$ cat src/rtl/spi_flash_reader_pkg.sv
// Shared constants and FSM encoding for the SPI NOR flash READ (03h) sequencer.
package spi_flash_reader_pkg;

  localparam logic [7:0]  SPI_FLASH_CMD_READ = 8'h03;
  localparam int unsigned SPI_FLASH_HDR_LEN  = 4;

  typedef enum logic [2:0] {
    StIdle,
    StCmd,
    StA2,
    StA1,
    StA0,
    StDummy,
    StWait,
    StDone
  } state_e;

endpackage

$ cat src/rtl/spi_flash_reader_byte_counter.sv
// Loadable down-counter with zero flag; load wins over decrement, and it never wraps below zero.
module spi_flash_reader_byte_counter #(
  parameter int unsigned Width = 17
) (
  input  logic             clk_i,
  input  logic             rst_ni,
  input  logic             load_i,
  input  logic [Width-1:0] load_val_i,
  input  logic             dec_i,
  output logic [Width-1:0] count_o,
  output logic             zero_o
);

  logic [Width-1:0] count_q, count_d;

  always_comb begin
    count_d = count_q;
    if (load_i) begin
      count_d = load_val_i;
    end else if (dec_i && (count_q != '0)) begin
      count_d = count_q - 1'b1;
    end
  end

  always_ff @(posedge clk_i or negedge rst_ni) begin
    if (!rst_ni) begin
      count_q <= '0;
    end else begin
      count_q <= count_d;
    end
  end

  assign count_o = count_q;
  assign zero_o  = (count_q == '0);

endmodule

$ cat src/rtl/spi_flash_reader.sv
// READ (03h) burst sequencer: feeds command/address/dummy bytes to the SPI master and
// forwards the received data bytes, dropping the four header echoes.
module spi_flash_reader
  import spi_flash_reader_pkg::*;
#(
  parameter int unsigned LW = 16
) (
  input  logic          clock,
  input  logic          reset_n,
  input  logic          start,
  input  logic [23:0]   addr,
  input  logic [LW-1:0] len,
  output logic          busy,
  output logic          done,
  output logic [7:0]    tx_data,
  input  logic          tx_get,
  output logic          tx_empty,
  input  logic [7:0]    rx_data,
  input  logic          rx_put,
  output logic [7:0]    data,
  output logic          valid
);

  localparam int unsigned CW = LW + 1;

  state_e        state_q, state_d;
  logic [23:0]   addr_q, addr_d;
  logic [LW-1:0] len_q, len_d;
  logic [7:0]    data_q, data_d;
  logic          valid_q, valid_d;

  logic          accept;
  logic          tx_dec;
  logic [CW-1:0] tx_cnt, rx_cnt;
  logic          tx_zero, rx_zero;
  logic          rx_hit, rx_last, rx_is_data;

  // DONE counts as idle so a held start chains straight into the next burst.
  assign accept = start && ((state_q == StIdle) || (state_q == StDone));
  assign busy   = (state_q != StIdle) && (state_q != StDone);
  assign tx_dec = (state_q == StDummy) && tx_get;

  assign rx_hit     = busy && rx_put && !rx_zero;
  assign rx_last    = rx_hit && (rx_cnt == CW'(1));
  // Remaining count above len means the byte is one of the header echoes.
  assign rx_is_data = rx_hit && (rx_cnt <= {1'b0, len_q});

  spi_flash_reader_byte_counter #(
    .Width(CW)
  ) u_tx_cnt (
    .clk_i     (clock),
    .rst_ni    (reset_n),
    .load_i    (accept),
    .load_val_i({1'b0, len}),
    .dec_i     (tx_dec),
    .count_o   (tx_cnt),
    .zero_o    (tx_zero)
  );

  spi_flash_reader_byte_counter #(
    .Width(CW)
  ) u_rx_cnt (
    .clk_i     (clock),
    .rst_ni    (reset_n),
    .load_i    (accept),
    .load_val_i({1'b0, len} + CW'(SPI_FLASH_HDR_LEN)),
    .dec_i     (rx_hit),
    .count_o   (rx_cnt),
    .zero_o    (rx_zero)
  );

  always_comb begin
    state_d  = state_q;
    tx_empty = 1'b1;
    tx_data  = 8'h00;
    done     = 1'b0;
    unique case (state_q)
      StIdle: begin
        if (accept) state_d = (len == '0) ? StDone : StCmd;
      end
      StCmd: begin
        tx_empty = 1'b0;
        tx_data  = SPI_FLASH_CMD_READ;
        if (tx_get) state_d = StA2;
      end
      StA2: begin
        tx_empty = 1'b0;
        tx_data  = addr_q[23:16];
        if (tx_get) state_d = StA1;
      end
      StA1: begin
        tx_empty = 1'b0;
        tx_data  = addr_q[15:8];
        if (tx_get) state_d = StA0;
      end
      StA0: begin
        tx_empty = 1'b0;
        tx_data  = addr_q[7:0];
        if (tx_get) state_d = StDummy;
      end
      StDummy: begin
        tx_empty = 1'b0;
        if ((tx_get && (tx_cnt == CW'(1))) || tx_zero) state_d = StWait;
      end
      StWait: begin
        state_d = StWait;
      end
      StDone: begin
        done    = 1'b1;
        state_d = StIdle;
        if (accept) state_d = (len == '0) ? StDone : StCmd;
      end
    endcase
    // The final echo ends the burst regardless of where the TX side is.
    if (rx_last) state_d = StDone;
  end

  always_comb begin
    addr_d  = accept ? addr : addr_q;
    len_d   = accept ? len : len_q;
    valid_d = rx_is_data;
    data_d  = rx_is_data ? rx_data : data_q;
  end

  always_ff @(posedge clock or negedge reset_n) begin
    if (!reset_n) begin
      state_q <= StIdle;
      addr_q  <= '0;
      len_q   <= '0;
      data_q  <= '0;
      valid_q <= 1'b0;
    end else begin
      state_q <= state_d;
      addr_q  <= addr_d;
      len_q   <= len_d;
      data_q  <= data_d;
      valid_q <= valid_d;
    end
  end

  assign data  = data_q;
  assign valid = valid_q;

endmodule

$ cat config.mk
export PLATFORM = asap7
export DESIGN_NAME = spi_flash_reader
export DESIGN_NICKNAME = d
export VERILOG_FILES = /design/src/rtl/spi_flash_reader_pkg.sv /design/src/rtl/spi_flash_reader_byte_counter.sv /design/src/rtl/spi_flash_reader.sv
export SDC_FILE = /design/constraint.sdc
export NUM_CORES = 1
export LEC_CHECK = 0
export ABC_AREA = 1
export BUFFER_PORTS_ARGS = -buffer_cell BUFx2_ASAP7_75t_R
export CAP_MARGIN = 0
export CORE_MARGIN = 1.5
export CORE_UTILIZATION = 45
export CORNER = TC
export DETAILED_ROUTE_END_ITERATION = 7
export GPL_TIMING_DRIVEN = 0
export PLACE_DENSITY = 0.75
export SLEW_MARGIN = 20
export SYNTH_ARGS = -nofsm -noshare
export SYNTH_HDL_FRONTEND = slang
export SYNTH_SLANG_ARGS = --single-unit
$ cat constraint.sdc
# times in ps, capacitances in fF
create_clock -name clock -period 330 [get_ports clock]
set_input_delay 16.5 -clock clock [delete_from_list [all_inputs] [get_ports clock]]
set_output_delay 16.5 -clock clock [all_outputs]
set_load 0.5 [all_outputs]
==> flow_metrics.tcl <==
set metrics [dict create \
    clockPowerShare_pct 8.2 \
    routability_congestion 0.542 \
    global_route.usage.total_pct 8.64 \
    final_worst_clock_skew_ps 5.28 \
    setup.worst_path.end_class "flop" \
    route.detailed.wl_per_inst_um 1.81 \
    ys_ff_latch 86 \
    status "completed" \
    crit-reg2reg-capture "data[3]" \
    layout_min_cycle_time_ps 321 \
    nets 1103 \
    detailedRoute.firstIterationViolations 102 \
    timing.hold.worst.start "rx_data[6]" \
    power-per-cell-area_mw_per_mm2 20200 \
    power_report.internal_total_uw 1360 \
    hold_depth 5 \
    clockRootBuffer "BUFx4_ASAP7_75t_R" \
    critical_path_s_top_delay_family "simple AND/OR/NAND/NOR gates" \
    htree_num_levels 3 \
    filler_cell_count 1071 \
    yosys.area_share.adder_pct 0 \
    grt_start_max_net_pins 33 \
    sink_count 86 \
    vias_in_the_first_global_route 6835 \
    period_share_pct 97.2 \
    io_pins 73 \
    grt_overflow 0 \
    dp_hpwl_um 1530 \
    wire_length_of_the_first_global_routing_pass_um 3340 \
    tritoncts.num_buffers 9 \
    core_area_sq_um 199 \
    rr_startpoint "u_rx_cnt.count_o[11]" \
    dieArea_sq_um 296 \
    hold_viol_final 0 \
    die_y_um 17.2 \
    finalSetupTns_ps 0 \
    multiInputGateArea_sq_um 51.5 \
    cap_violations 0 \
    synthToLayoutAreaGrowth_pct 31.5 \
    cell_area_after_synthesis_sq_um 91.0 \
    yosysWarningCount 1 \
    power_frac_seq_pct 27.0 \
    max_freq_ghz 3.12 \
    die_x_um 17.2 \
    cts_tree "built" \
    cp_slowest_cell "DFFASRHQNx1_ASAP7_75t_R" \
    via_count 7268 \
    worst_reg_to_reg_cells 10 \
    reg2reg_setup_slack_ps 9 \
    cp.arrival_ps 371 \
    layout-drive-gt1-share_pct 37.3 \
    compound_gate_portion_of_the_synthesized_area_pct 19.6 \
    number_of_iterations_in_the_first_detailed_routing_pass 4 \
    ys_seq_area_share_pct 35.8 \
    yosys.area_share.xor_xnor_pct 4.76 \
    most_used_cells_in_the_layout_excluding_fill_and_tap_cells "195 x BUFx2_ASAP7_75t_R, 109 x NOR2x1_ASAP7_75t_R, 93 x INVx1_ASAP7_75t_R" \
    path_cells "BUFx3 > XNOR2x2 > AND2x2 > AND2x2 > NAND2x2 > NOR3x1 > AOI21x1 > BUFx6f > OAI21x1 > NAND2x2" \
    power.share.switching_pct 43.9 \
    seq_area_sq_um 32.6 \
    req_time_crit_path_ps 380 \
    critical_path.max_fanout 9 \
    yosys_cell_types 36 \
    worst_path_largest_cell_delay_ps 80 \
    power.net_switching_uw 1060 \
    final_util_pct 60.0 \
    drc 0 \
    synth_simple_gate_area_share_pct 31.8 \
    largest_family_of_logic_cells_by_synthesized_area "simple AND/OR/NAND/NOR gates" \
    most_common_library_cell_in_the_layout_ignoring_fill_and_taps "BUFx2_ASAP7_75t_R" \
    crit_buf_inv 2 \
    floorplan.initialDensity_pct 45.6 \
    leakage_uw 0.0850 \
    min-delay-path-class "input pin to flop" \
    timing_worst_setup_path_type "flop to flop" \
    wirelength_um 2100 \
    num_rows 52 \
    synth.avg_cell_area_sq_um 0.128 \
    port_buffers 72 \
    timing.max_slew.rel_slack_pct 63.8 \
    insertion_delay_ps 67 \
    combinationalPowerShare_pct 64.9 \
    worst_slew_pin_slew_ps 116 \
    drt-vias-per-instance 6.27 \
    hold_end "data[6]" \
    cts.reportedPaths.clkPinSlew_ps 30 \
    syn-instance-count 712 \
    finalSetupViolations 0 \
    critical_path.startpoint_type "flop" \
    number_of_max_slew_violations_in_the_final_report 0 \
    worst_ir_drop_vdd_mv 4.74 \
    antenna_cells_inserted 0 \
    cts_buffer_depth 2 \
    detail-route-antenna-nets 0 \
]
logic make-up (layout without fill, tap and decap cells):
family,Yosys count,after routing
AO/OA/AOI/OAI,166,166
XOR/XNOR,27,27
buffers and inverters,132,390
flip-flops,86,86
other,1,86
AND/OR/NAND/NOR,300,300
registers in the layout, summed over array words and instances, names as in the netlist:
signal and flops:
len_q 16, valid 1, data 8, addr_q 24, u_rx_cnt.count_o 17, u_tx_cnt.count_o 17, state_q 3
through the flow:
step / area [sq um] / setup slack [ps] / power (uW) / hold slack (ps) / std cells
floorplan: 94.7 / 3.18 / 1810 / -4.66 / 797
global placement: 103 / -26.9 / 1990 / 41.1 / 973
detailed placement: 104 / -27.8 / 2010 / 28.3 / 975
CTS: 116 / 0.299 / 2320 / 0.213 / 1128
global route: 120 / -0.579 / 2510 / 0.0796 / 1159
finish: 120 / 9.11 / 2410 / 2.65 / 1159
area by class of cell:
type	count	area share (%)
buffer	26	2.40
multi-input combinational	493	43.0
tie	86	3.14
tap	104	2.53
inverter	106	4.09
clock buffer	10	0.938
clock inverter	6	0.707
sequential	86	27.2
timing repair buffer	242	15.9
per-layer routing:
metal / GRT usage, % / wire length [um] / vias up
M3: 18.9 / 1110 / 395
M1: - / - / 2881
M5: 2.54 / 71 / 0
M4: 1.55 / 171 / 69
M2: 18.7 / 743 / 3923
M7: 0 / 0 / -
M6: 0 / 0 / 0
Yosys cell counts, drive strengths merged:
cell,number,area share (%)
NOR2,113,11
INV,106,5.2
DFFASRHQN,86,36
AO21,74,7.2
NAND2,72,7.4
OAI21,42,5.4
AND2,38,3.8
BUF,26,2.7
AOI21,25,3.2
AND3,21,2.0
NAND3,17,3.0
OR3,17,1.6
XOR2,16,2.8
XNOR2,11,1.9
AND4,8,0.90
AO221,8,1.3
OAI22,7,1.1
NOR3,6,1.1
OR4,5,0.58
OA21,4,0.45
AOI211,3,0.58
OA211,2,0.26
OR2,2,0.19
AND5,1,0.13
AOI22,1,0.16
TIEHI,1,0.048
worst max-delay path by stage:
stage                               from                    to  cells past startpoint
floorplan            u_tx_cnt.count_o[2]   u_tx_cnt.count_o[2]                     10
global placement     u_tx_cnt.count_o[2]   u_tx_cnt.count_o[2]                     10
detailed placement   u_tx_cnt.count_o[2]   u_tx_cnt.count_o[2]                     10
CTS                           state_q[1]  u_rx_cnt.count_o[15]                     10
global route         u_rx_cnt.count_o[6]  u_rx_cnt.count_o[10]                     10
finish              u_rx_cnt.count_o[11]               data[3]                     10
power groups by stage:
stage | Sequential (uW) | Clock [uW] | Combinational, uW
detailed placement | 668 | 0 | 1340
global route | 661 | 211 | 1640
finish | 651 | 198 | 1570
global placement | 666 | 0 | 1330
CTS | 649 | 201 | 1470
floorplan | 647 | 0 | 1160
tightest hold or removal path: stages:
cell                 delay [ps]
BUFx2_ASAP7_75t_R            15
BUFx2_ASAP7_75t_R            17
BUFx2_ASAP7_75t_R            18
NAND3x1_ASAP7_75t_R          15
NAND2x2_ASAP7_75t_R           8
what timing repair did:
item | in CTS | in global routing
resized for setup | 11 | 25
endpoints found under the hold margin | 102 | 2
setup buffers | 21 | 29
hold buffers | 116 | 1
gates cloned | 0 | 1
pin swaps | 6 | 8
endpoints found under the setup margin | 62 | 63
Note: power is estimated with default switching activity, not from simulation.
